`src/rtl/ctrl_decode_stage.sv`:
```
// Registered RV64 main-control decode stage with valid/ready handshake.
// M-extension ops are held in a countdown state for a programmable latency before being presented.
module ctrl_decode_stage #(
  parameter int ENABLE_M = 1,
  parameter int MUL_LAT  = 3,
  parameter int DIV_LAT  = 16,
  parameter int CNT_W    = 5
) (
  input  logic        clk,
  input  logic        reset_n,
  input  logic        flush,
  input  logic        in_valid,
  output logic        in_ready,
  input  logic [31:0] instr,
  output logic        out_valid,
  input  logic        out_ready,
  output logic [31:0] out_instr,
  output logic        regWrite,
  output logic        aluSrc,
  output logic        aluSext,
  output logic        memRead,
  output logic        memWrite,
  output logic        branch,
  output logic        jump,
  output logic        jumpReg,
  output logic        lui,
  output logic        auipc,
  output logic        csrrx,
  output logic [1:0]  aluOp,
  output logic        mulDiv,
  output logic        illegal,
  output logic        busy
);

  typedef enum logic [1:0] {
    S_EMPTY = 2'd0,
    S_WAIT  = 2'd1,
    S_HOLD  = 2'd2
  } state_t;

  state_t             state_q, state_d;
  logic [CNT_W-1:0]   cnt_q, cnt_d;
  logic [12:0]        ctrl_q, ctrl_d;
  logic               mul_div_q, mul_div_d;
  logic               illegal_q, illegal_d;
  logic               out_valid_q, out_valid_d;
  logic               busy_q, busy_d;
  logic [31:0]        out_instr_q, out_instr_d;

  logic [12:0]        dec_ctrl;
  logic               dec_illegal;
  logic               dec_mul;
  logic               dec_multi;
  logic [CNT_W-1:0]   dec_lat;
  logic               accept;

  // Bundle layout: {regWrite, aluSrc, aluOp[1:0], aluSext, memRead, memWrite, branch, jump, jumpReg, lui, auipc, csrrx}
  always_comb begin
    dec_ctrl    = 13'd0;
    dec_illegal = 1'b0;
    dec_mul     = 1'b0;
    case (instr[6:0])
      7'b0110011: dec_ctrl = 13'b1_0_10_0_0_0_0_0_0_0_0_0;
      7'b0111011: dec_ctrl = 13'b1_0_10_1_0_0_0_0_0_0_0_0;
      7'b0010011: dec_ctrl = 13'b1_1_11_0_0_0_0_0_0_0_0_0;
      7'b0011011: dec_ctrl = 13'b1_1_11_1_0_0_0_0_0_0_0_0;
      7'b0000011: dec_ctrl = 13'b1_1_00_0_1_0_0_0_0_0_0_0;
      7'b0100011: dec_ctrl = 13'b0_1_00_0_0_1_0_0_0_0_0_0;
      7'b1100011: dec_ctrl = 13'b0_0_01_0_0_0_1_0_0_0_0_0;
      7'b1101111: dec_ctrl = 13'b1_0_00_0_0_0_0_1_0_0_0_0;
      7'b1100111: dec_ctrl = 13'b1_1_00_0_0_0_0_0_1_0_0_0;
      7'b0110111: dec_ctrl = 13'b1_1_00_0_0_0_0_0_0_1_0_0;
      7'b0010111: dec_ctrl = 13'b1_1_00_0_0_0_0_0_0_0_1_0;
      7'b1110011: dec_ctrl = 13'b1_0_00_0_0_0_0_0_0_0_0_1;
      default:    dec_illegal = 1'b1;
    endcase
    if (((instr[6:0] == 7'b0110011) || (instr[6:0] == 7'b0111011)) &&
        (instr[31:25] == 7'b0000001)) begin
      if (ENABLE_M != 0) begin
        dec_mul = 1'b1;
      end else begin
        dec_ctrl    = 13'd0;
        dec_illegal = 1'b1;
      end
    end else begin
      dec_mul = 1'b0;
    end
  end

  // funct3[2] separates div/rem from mul; a latency of one needs no countdown
  assign dec_lat   = instr[14] ? CNT_W'(DIV_LAT) : CNT_W'(MUL_LAT);
  assign dec_multi = dec_mul && (dec_lat > CNT_W'(1));
  assign in_ready  = !flush && ((state_q == S_EMPTY) || ((state_q == S_HOLD) && out_ready));
  assign accept    = in_valid && in_ready;

  // Next-state, countdown and held-entry selection
  always_comb begin
    state_d     = state_q;
    cnt_d       = cnt_q;
    ctrl_d      = ctrl_q;
    mul_div_d   = mul_div_q;
    illegal_d   = illegal_q;
    out_instr_d = out_instr_q;
    if (flush) begin
      state_d   = S_EMPTY;
      cnt_d     = {CNT_W{1'b0}};
      mul_div_d = 1'b0;
      illegal_d = 1'b0;
    end else if (accept) begin
      ctrl_d      = dec_ctrl;
      mul_div_d   = dec_mul;
      illegal_d   = dec_illegal;
      out_instr_d = instr;
      if (dec_multi) begin
        state_d = S_WAIT;
        cnt_d   = dec_lat - CNT_W'(1);
      end else begin
        state_d = S_HOLD;
        cnt_d   = {CNT_W{1'b0}};
      end
    end else begin
      case (state_q)
        S_WAIT: begin
          if (cnt_q == CNT_W'(1)) begin
            state_d = S_HOLD;
            cnt_d   = {CNT_W{1'b0}};
          end else begin
            cnt_d = cnt_q - CNT_W'(1);
          end
        end
        S_HOLD: begin
          if (out_ready) begin
            state_d = S_EMPTY;
          end else begin
            state_d = S_HOLD;
          end
        end
        default: state_d = state_q;
      endcase
    end
    out_valid_d = (state_d == S_HOLD);
    busy_d      = (state_d == S_WAIT);
  end

  // State and output registers
  always_ff @(posedge clk or negedge reset_n) begin
    if (!reset_n) begin
      state_q     <= S_EMPTY;
      cnt_q       <= {CNT_W{1'b0}};
      ctrl_q      <= 13'd0;
      mul_div_q   <= 1'b0;
      illegal_q   <= 1'b0;
      out_valid_q <= 1'b0;
      busy_q      <= 1'b0;
      out_instr_q <= 32'd0;
    end else begin
      state_q     <= state_d;
      cnt_q       <= cnt_d;
      ctrl_q      <= ctrl_d;
      mul_div_q   <= mul_div_d;
      illegal_q   <= illegal_d;
      out_valid_q <= out_valid_d;
      busy_q      <= busy_d;
      out_instr_q <= out_instr_d;
    end
  end

  assign {regWrite, aluSrc, aluOp, aluSext, memRead, memWrite,
          branch, jump, jumpReg, lui, auipc, csrrx} = ctrl_q;
  assign mulDiv    = mul_div_q;
  assign illegal   = illegal_q;
  assign out_valid = out_valid_q;
  assign busy      = busy_q;
  assign out_instr = out_instr_q;

endmodule

```
`config.mk`:
```
export PLATFORM = asap7
export DESIGN_NAME = ctrl_decode_stage
export DESIGN_NICKNAME = d
export VERILOG_FILES = /design/src/rtl/ctrl_decode_stage.sv
export SDC_FILE = /design/constraint.sdc
export NUM_CORES = 1
export LEC_CHECK = 0
export BUFFER_PORTS_ARGS = -buffer_cell BUFx2_ASAP7_75t_R
export CORE_MARGIN = 1.5
export CORE_UTILIZATION = 45
export CORNER = WC
export DETAILED_ROUTE_END_ITERATION = 16
export GPL_TIMING_DRIVEN = 1
export PLACE_DENSITY = 0.83
export SYNTH_ARGS = -nofsm -noshare
export SYNTH_HDL_FRONTEND = slang
export SYNTH_SLANG_ARGS = --single-unit
```
`constraint.sdc`:
```
# times in ps, capacitances in fF
create_clock -name clk -period 330 [get_ports clk]
set_input_delay 33 -clock clk [delete_from_list [all_inputs] [get_ports clk]]
set_output_delay 33 -clock clk [all_outputs]
set_load 1 [all_outputs]
```
==> impl_results.md, run 1 <==
- Vias: 3339
- Worst setup margin: -33.1 ps
- Rows: 34
- TNS Setup: -1179 ps
- Final hold slack: -1.25 ps
- FF-to-FF Start: state_q[0]$_DFF_PN0_
- Synth Area per Inst: 0.142 um2
- Busiest grt layer: M3
- Fillers: 415
- Seq/Total Area, Yosys: 53.9%
- Max VDD drop: 2.25 mV
- Share of cells above drive strength 1: 48.3%
- H-tree lvl count: 2
- Core Area: 85.3 um2
- Pins Over Slew Limit: 0
- Period utilization: 110%
- Worst-Margin Slew: 261 ps
- Worst Setup EP: cnt_q[2]$_DFFE_PN0P_
- FF-to-FF setup slack: -33 ps
- WS Path Type: register to register
- Root buf cell: BUFx2
- Antenna-violating nets left: 0
- GRT M4 Usage: 2.45%
- Finished Core Util: 68.8%
- Detailed Place HPWL: 685 um
- Failing checks: hold timing, setup timing
- Worst setup EP type: register
- Yosys cell types: 31
- Post-synth top area share: 53.9%
- IO Count: 87
- Worst EP arrival: 424 ps
- Vias per cell: 5.89
- Skew final: 10.8 ps
- FF+latch count, synth: 56
- GRT Total Usage: 7.60%
- CP Cell Sequence: OA21x2 -> BUFx3 -> NAND3x2 -> BUFx6f -> OA21x2 -> AO21x1 -> NAND2x2
- Unrepaired setup endpoints after global routing: true
- Yosys top cell by area: DFFASRHQNx1
- First-pass GRT wire length: 1.51 mm
- Hold Fails Final Rpt: 1
- Initial Util: 46.2%
- Router iterations before antenna repair: 2
- Number of CTS-inserted buffers: 5
- Max incr delay on CP: 105 ps
- CTS Buffer Depth: 2
- P_leak: 656 nW
- Pwr per Cell Area: 5360 mW/mm2
- Final Wtd Congestion: 0.565
- Clock Latency Late Sink: 87 ps
- Area grow syn2layout: 49.1%
- Crit path from: state_q[0]$_DFF_PN0_
- CTS Sinks: 56
- Reg clk slew, reported paths: 73 ps
- Drt total wl: 970 um
- Die X: 12.4 um
- Synth Cell Area: 39.4 um2
- CTS tree: done
- Worst r2r path cells: 7
- Worst R2R End: cnt_q[2]$_DFFE_PN0P_
- Main synth FF type: DFFASRHQNx1
- Largest cells by area after synthesis: DFFASRHQNx1 54%, AO21x1 8.4%, AND2x2 7.6%
- Ys async rst share: 100%
- Status: finished, violations left
- Worst path most repeated cell: OA21x2
- Pin count of the biggest net entering global routing: 57
- Slew HR: 18.4%
- Max Cap Violations: 0
- Post-synthesis instance total: 277
- Fin crit period: 363 ps
- Grt ovf: 0
- F_max: 2.75 GHz
- Drt drc: 0
- Place WS: -33.7 ps
- DR iter-0 viols: 43
- Worst setup SP type: register
- Port Buffers: 86
- Die Area: 153 um2
- Worst Path Required: 391 ps
- GR Layer Usage M3: 15.9%
- M2 GRT Util: 15.8%
- Synth warn: 1
- Inserted Diodes: 0
- Number of global-route vias before repair: 3197
- Nets: 535
- Routed len/inst: 1.71 um
- Highest net fanout along the worst path: 7
- Max stage delay cell, worst path: DFFASRHQNx1
- Die H: 12.4 um
- Final setup vio count: 56
- Hold Path Class: input port to async pin
through the flow:
stage          instance area (um2)  instances  hold slack (ps)  power [W]
3_5_place_dp                  51.7        505             80.5   0.000232
3_3_place_gp                  51.7        505             79.3   0.000230
4_1_cts                       57.4        559             1.92   0.000312
5_1_grt                       58.7        567           -0.575   0.000327
6_report                      58.7        567            -1.25   0.000314
2_1_floorplan                 42.1        332             4.75   0.000195
metal layers:
metal  wire (um)  vias to the layer above
M7             0                        -
M6             0                        0
M5            57                        0
M4            95                       57
M3           483                      238
M2           334                     1777
M1             -                     1267
layout make-up:
class	count	area (um2)	share of cell area, %
repair buffers	169	13.8	23.5
clock buffers	8	0.685	1.17
well taps	68	1.98	3.38
multi-input cells	151	15.9	27.1
flip-flops and latches	56	21.2	36.2
tie cells	56	2.45	4.17
inverters	59	2.64	4.50
cells in the final DEF, fill, tap and decap left out, types with 7 or more instances in the layout:
cell type    count
TIEHIx1         56
OA21x2           7
BUFx2          151
AOI21x1          7
AND2x4          14
OAI21x1          7
DFFASRHQNx1     56
BUFx6f          12
BUFx3            9
INVx1           56
OR3x1           13
AND2x2          20
AO21x1          38
worst min-delay path by stage:
| stage | endpoint | depth (start not counted) |
|---|---|---|
| floorplan | busy$_DFF_PN0_ | 0 |
| global placement | out_valid$_DFF_PN0_ | 3 |
| detailed placement | out_valid$_DFF_PN0_ | 3 |
| CTS | state_q[0]$_DFF_PN0_ | 4 |
| global route | out_instr[25]$_DFFE_PN0P_ | 2 |
| finish | out_instr[25]$_DFFE_PN0P_ | 2 |
cell families after synthesis:
family,synth area share (%)
compound gates,16.4
xor+xnor,0.815
buf+inv,9.45
flops,53.9
other cells,0.111
simple gates,19.3
cell usage after synthesis (4+ instances only):
| cell type | n |
|---|---|
| INVx1 | 58 |
| DFFASRHQNx1 | 56 |
| AO21x1 | 38 |
| AND2x2 | 34 |
| OR3x1 | 13 |
| BUFx2 | 8 |
| AOI21x1 | 7 |
| OA21x2 | 7 |
| OAI21x1 | 7 |
| OR2x2 | 6 |
| NAND2x1 | 5 |
| NOR2x1 | 5 |
| OR5x1 | 4 |
power breakdown:
group	switching [W]	total, W	internal [W]
Clock	0.0000454	0.0000702	0.0000248
Sequential	0.00000619	0.000142	0.000136
Combinational	0.0000480	0.000102	0.0000538
Total	0.0000995	0.000314	0.000214
flip-flops by register name, indices dropped and copies added, names as in the netlist:
register   cells
cnt_q          5
out_instr     32
out_valid      1
ctrl_q        13
state_q        2
mulDiv         1
illegal        1
busy           1
worst max-delay path, delay by kind of cell, from the launching register on:
| kind | cells | cell delay, ps |
|---|---|---|
| flops | 1 | 105 |
| simple gates | 2 | 47 |
| buf+inv | 2 | 71 |
| compound gates | 3 | 111 |
timing repair:
action | CTS | global route
endpoints found under the setup margin | 49 | 57
setup buffers | 8 | 4
cloned | 3 | 4
endpoints found under the hold margin | 93 | 0
hold buffers | 35 | 0
gates resized for setup | 32 | 15
pin swaps | 20 | 4
Power figures use the tool's default switching activity.
==> run 2: changes to the inputs <==
SETUP_SLACK_MARGIN = 2.0   (was default)
==> run 2 against run 1 <==
Effect of this change:
- the run ends with setup timing unresolved
- cell count is 1.2% lower
- via count fell by 2.3%
- worst setup slack got worse by 0.43 ps
- total power is 1.3% lower
- die area did not move
- register-to-register slack hardly changed
- sequential power about the same
- worst hold slack better by 1.3 ps
- sequential share of layout area rose by 0.64 points
- final area down 1.7%
- routed wire length decreased by 6.0%
- highest routed layer unchanged
==> impl_results.md, run 2 (synthesis gave the netlist of run 1 again) <==
- Status: finished, violations left
- Failing checks: setup timing
- CTS tree: done
- Final setup vio count: 55
- Worst r2r path cells: 6
- Worst R2R End: out_instr[26]$_DFFE_PN0P_
- IO Count: 87
- Clock Latency Late Sink: 87 ps
- Pint: 0.000212 W
- Max incr delay on CP: 107 ps
- Commonest non-fill, non-tap cell in the layout: BUFx2
- Skew final: 11.8 ps
- CP Cell Sequence: OA21x2 -> BUFx6f -> AND3x4 -> BUFx3 -> AND2x2 -> AO21x1
- Slew HR: 19.3%
- GR Layer Usage M3: 15.7%
- M2 GRT Util: 15.8%
- FF-to-FF setup slack: -33 ps
- Drt total wl: 912 um
- Share of cells above drive strength 1: 47.6%
- Worst setup EP type: register
- Clock share of power: 22.3%
- Crit-path leading delay family: flip-flops
- H-tree lvl count: 2
- Core Area: 85.3 um2
- Pwr per Cell Area: 5380 mW/mm2
- Final Wtd Congestion: 0.558
- Pins Over Slew Limit: 0
- Worst-Margin Slew: 258 ps
- Reg clk slew, reported paths: 74 ps
- Hold Path Class: input port to async pin
- Pin count of the biggest net entering global routing: 57
- Root buf cell: BUFx2
- Max VDD drop: 1.67 mV
- Unrepaired setup endpoints after global routing: true
- Busiest grt layer: M2
- Vias: 3261
- Worst Path Required: 388 ps
- Worst setup margin: -33.5 ps
- Psw: 0.0000973 W
- Detailed Place HPWL: 679 um
- Fin crit period: 363 ps
- Number of global-route vias before repair: 3096
- Drt drc: 0
- Max stage delay cell, worst path: DFFASRHQNx1
- Placed cell areas: 51.6 um2
- Worst EP arrival: 422 ps
- CTS Buffer Depth: 2
- WP buf/inv: 2
- GRT Total Usage: 7.39%
- Die Area: 153 um2
- CTS Sinks: 56
- Antenna-violating nets left: 0
- Routed len/inst: 1.63 um
- Period utilization: 110%
- Inserted Diodes: 0
- Finished Core Util: 67.6%
- F_max: 2.75 GHz
- Nets: 529
- Router iterations before antenna repair: 4
- Number of CTS-inserted buffers: 5
- Worst setup SP type: register
- Largest register FFs: 32
- Grt ovf: 0
- DR iter-0 viols: 117
- Die X: 12.4 um
- Area grow syn2layout: 46.5%
- GRT M4 Usage: 2.40%
- Port Buffers: 86
- P_leak: 632 nW
- Combinational Power Share: 31.9%
- Vias per cell: 5.82
- Sw Ratio: 31.3%
- Highest net fanout along the worst path: 8
- FF-to-FF Start: state_q[0]$_DFF_PN0_
- Commonest non-fill, non-tap cells in the layout: 146 x BUFx2, 56 x INVx1, 56 x DFFASRHQNx1, 56 x TIEHIx1, 38 x AO21x1
- Fillers: 422
- Max Cap Violations: 0
- WS Path Type: register to register
- Initial Util: 46.2%
- Die H: 12.4 um
- Post-route cell area: 57.7 um2
- Rows: 34
- Flop pwr share: 45.7%
- First-pass GRT wire length: 1.47 mm
- Hold Fails Final Rpt: 0
[run 2: worst reg2reg max path, stage by stage, from the launching register on]
cell and delay [ps]:
DFFASRHQNx1 107, OA21x2 44, BUFx6f 29, AND3x4 58, BUFx3 41, AND2x2 31
AO21x1 24
[run 2: how the worst max path moves through the flow]
stage / start / end / cells after the start
after floorplan: state_q[0]$_DFF_PN0_ / cnt_q[2]$_DFFE_PN0P_ / 5
after global placement: instr[30] / cnt_q[3]$_DFFE_PN0P_ / 6
after detailed placement: instr[30] / cnt_q[3]$_DFFE_PN0P_ / 6
after CTS: state_q[1]$_DFF_PN0_ / in_ready / 4
after global routing: state_q[0]$_DFF_PN0_ / ctrl_q[12]$_DFFE_PN0P_ / 7
final: state_q[0]$_DFF_PN0_ / out_instr[26]$_DFFE_PN0P_ / 6
[run 2: final cells by class]
class                      count  area, um2  share of cell area (%)
clock buffer                   7      0.642                    1.11
inverter                      59       2.64                    4.58
multi-input combinational    150       15.1                    26.2
sequential                    56       21.2                    36.8
tap                           68       1.98                    3.44
tie                           56       2.45                    4.25
timing repair buffer         164       13.6                    23.6
[run 2: what timing repair did]
item,4_1_cts,5_1_grt
cloned,3,0
setup endpoints to repair,49,57
resized for setup,31,4
hold endpoints to repair,92,1
hold buffers,33,1
setup buffers,12,1
pin swaps,21,10
[run 2: metrics by stage]
step	setup slack, ps	TNS [ps]	power, W	hold slack, ps	instances
after detailed placement	-36.2	-413	0.000232	80.3	505
after global routing	-42.4	-1687	0.000323	0.426	560
after global placement	-33.4	-310	0.000230	79.7	505
after floorplan	-22.1	-529	0.000195	4.75	332
after CTS	-30.9	-1064	0.000311	0.529	559
final	-33.5	-1254	0.000310	0.00630	560
[run 2: layer usage]
metal  wire length (um)  vias up
M7                    0        -
M6                    0        0
M5                   39        0
M4                   96       53
M3                  451      229
M2                  324     1727
M1                    -     1252
[run 2: power groups by stage]
stage          clock network, W  registers (W)  logic [W]
5_1_grt               0.0000748       0.000143   0.000105
3_3_place_gp                  0       0.000145  0.0000852
6_report              0.0000692       0.000142  0.0000991
3_5_place_dp                  0       0.000146  0.0000861
4_1_cts               0.0000701       0.000142  0.0000988
2_1_floorplan                 0       0.000145  0.0000503
==> run 3: changes to the inputs <==
PLACE_DENSITY = 0.8   (was 0.83)
clock period = 350 ps   (was 330 ps; I/O delays follow)
==> run 3 against run 2 <==
Effect of this change:
- the flow finishes with violations (hold timing, setup timing)
- critical path depth is the same
- via count shrank 0.34%
- non-clock buffer count shrank 10
- final area shrank 1.5%
- die area is the same
- clock skew shrank 1.6 ps
- combinational power shrank 6.8%
- total power shrank 5.6%
- sequential share of layout area grew 0.55 points
- highest routed layer unchanged
==> impl_results.md, run 3 (synthesis gave the netlist of run 1 again) <==
- Largest register FFs: 32
- Die X: 12.4 um
- Worst EP arrival: 434 ps
- Initial Util: 46.2%
- Vias: 3250
- CTS tree: done
- Worst setup SP type: register
- Failing checks: hold timing, setup timing
- Router iterations before antenna repair: 4
- Drt total wl: 942 um
- Share of cells above drive strength 1: 46.3%
- Clock share of power: 22.8%
- Pins Over Slew Limit: 0
- Grt ovf: 0
- FF-to-FF Start: state_q[1]$_DFF_PN0_
- IO Count: 87
- Max VDD drop: 1.70 mV
- Detailed Place HPWL: 676 um
- TNS Setup: -108 ps
- Status: finished, violations left
- WS Path Type: register to register
- Number of global-route vias before repair: 3080
- Placed insts: 495
- Highest net fanout along the worst path: 13
- Place WS: -16.2 ps
- Worst setup EP type: register
- Port Buffers: 86
- Crit path from: state_q[1]$_DFF_PN0_
- Final setup vio count: 14
- Pint: 0.000198 W
- Unrepaired setup endpoints after global routing: true
- Vias per cell: 5.91
- Antenna-violating nets left: 0
- Die H: 12.4 um
- Reg clk slew, reported paths: 74 ps
- Clock Latency Late Sink: 88 ps
- Worst setup margin: -23.2 ps
- Inserted Diodes: 0
- Post-Layout Cell Count: 550
- Flop pwr share: 45.7%
- Rows: 34
- CTS Sinks: 56
- Commonest non-fill, non-tap cells in the layout: 139 x BUFx2, 57 x INVx1, 56 x DFFASRHQNx1, 56 x TIEHIx1, 38 x AO21x1
- Combinational Power Share: 31.6%
- Worst-Margin Slew: 268 ps
- GRT Total Usage: 7.25%
- Die Area: 153 um2
- H-tree lvl count: 2
- CTS Buffer Depth: 2
- Period utilization: 107%
- Final total power: 0.000293 W
- Placed cell areas: 50.8 um2
- Core Area: 85.3 um2
- Commonest non-fill, non-tap cell in the layout: BUFx2
- First-pass GRT wire length: 1.46 mm
- Fillers: 411
- Skew final: 10.2 ps
- Final Wtd Congestion: 0.564
- Slew HR: 16.3%
- Area grow syn2layout: 44.4%
- Sw Ratio: 32.0%
- Drt drc: 0
- F_max: 2.68 GHz
- Root buf cell: BUFx2
- Hold Path Class: input port to async pin
- Fin crit period: 373 ps
- Number of CTS-inserted buffers: 5
- Pwr per Cell Area: 5150 mW/mm2
- Max Cap Violations: 0
- Pin count of the biggest net entering global routing: 57
- Hold Fails Final Rpt: 2
- P_leak: 625 nW
- Post-route cell area: 56.8 um2
- DR iter-0 viols: 65
- Worst Path Required: 411 ps
- Psw: 0.0000937 W
- Routed len/inst: 1.71 um
- Nets: 518
- Final hold slack: -2.78 ps
[run 3: cell types whose count changed in the layout (fill, tap and decap cells not counted), sizes merged]
cell | previous run | this run
BUF | 171 | 161
AND3 | 6 | 5
INV | 59 | 60
[run 3: power by group through the flow]
stage                     registers [W]  logic (W)  clock network (W)
after CTS                      0.000134  0.0000864          0.0000683
final                          0.000134  0.0000924          0.0000666
after global placement         0.000137  0.0000782                  0
after global routing           0.000135  0.0000980          0.0000714
after detailed placement       0.000137  0.0000791                  0
after floorplan                0.000136  0.0000472                  0
[run 3: worst max-delay path: stages, from the launching register on]
cell and delay [ps]:
DFFASRHQNx1 110, OA21x2 52, BUFx6f 31, NAND3x2 42, BUFx6f 47, OR2x2 32, OA21x2 30
[run 3: area by class of cell]
cell class,count,area (um2),share of cell area (%)
inverters,59,2.64,4.64
well taps,68,1.98,3.49
repair buffers,154,12.8,22.5
flip-flops and latches,56,21.2,37.4
multi-input cells,149,15.1,26.5
tie cells,56,2.45,4.31
clock buffers,7,0.612,1.08
clock inverters,1,0.0875,0.154
[run 3: worst paths after layout]
check,depth (start not counted),slack [ps],end
max in group asynchronous,2,272,out_instr[20]$_DFFE_PN0P_
hold / removal,2,-3,out_instr[25]$_DFFE_PN0P_
setup reg to reg,6,-23,out_instr[9]$_DFFE_PN0P_
hold reg to reg,1,79,ctrl_q[3]$_DFFE_PN0P_
min in group clk,4,6,ctrl_q[1]$_DFFE_PN0P_
setup / recovery,6,-23,out_instr[9]$_DFFE_PN0P_
[run 3: per-stage QoR]
stage | hold WS, ps | util [%]
6_report | -2.78 | 66.6
3_3_place_gp | 72.4 | 59.5
5_1_grt | -0.621 | 66.6
3_5_place_dp | 75.1 | 59.5
2_1_floorplan | 6.75 | -
4_1_cts | 0.472 | 64.0
[run 3: routing by layer]
metal,wire (um),global-route usage (%)
M2,327,15.4
M7,0,0
M4,108,2.82
M5,42,2.09
M3,464,15.0
M6,0,0
[run 3: what timing repair did]
item	in CTS	in global routing
cloned	1	2
pin swaps	6	13
hold buffers	32	0
gates resized for setup	12	27
setup endpoints to repair	22	50
setup buffers	5	7
endpoints found under the hold margin	94	0
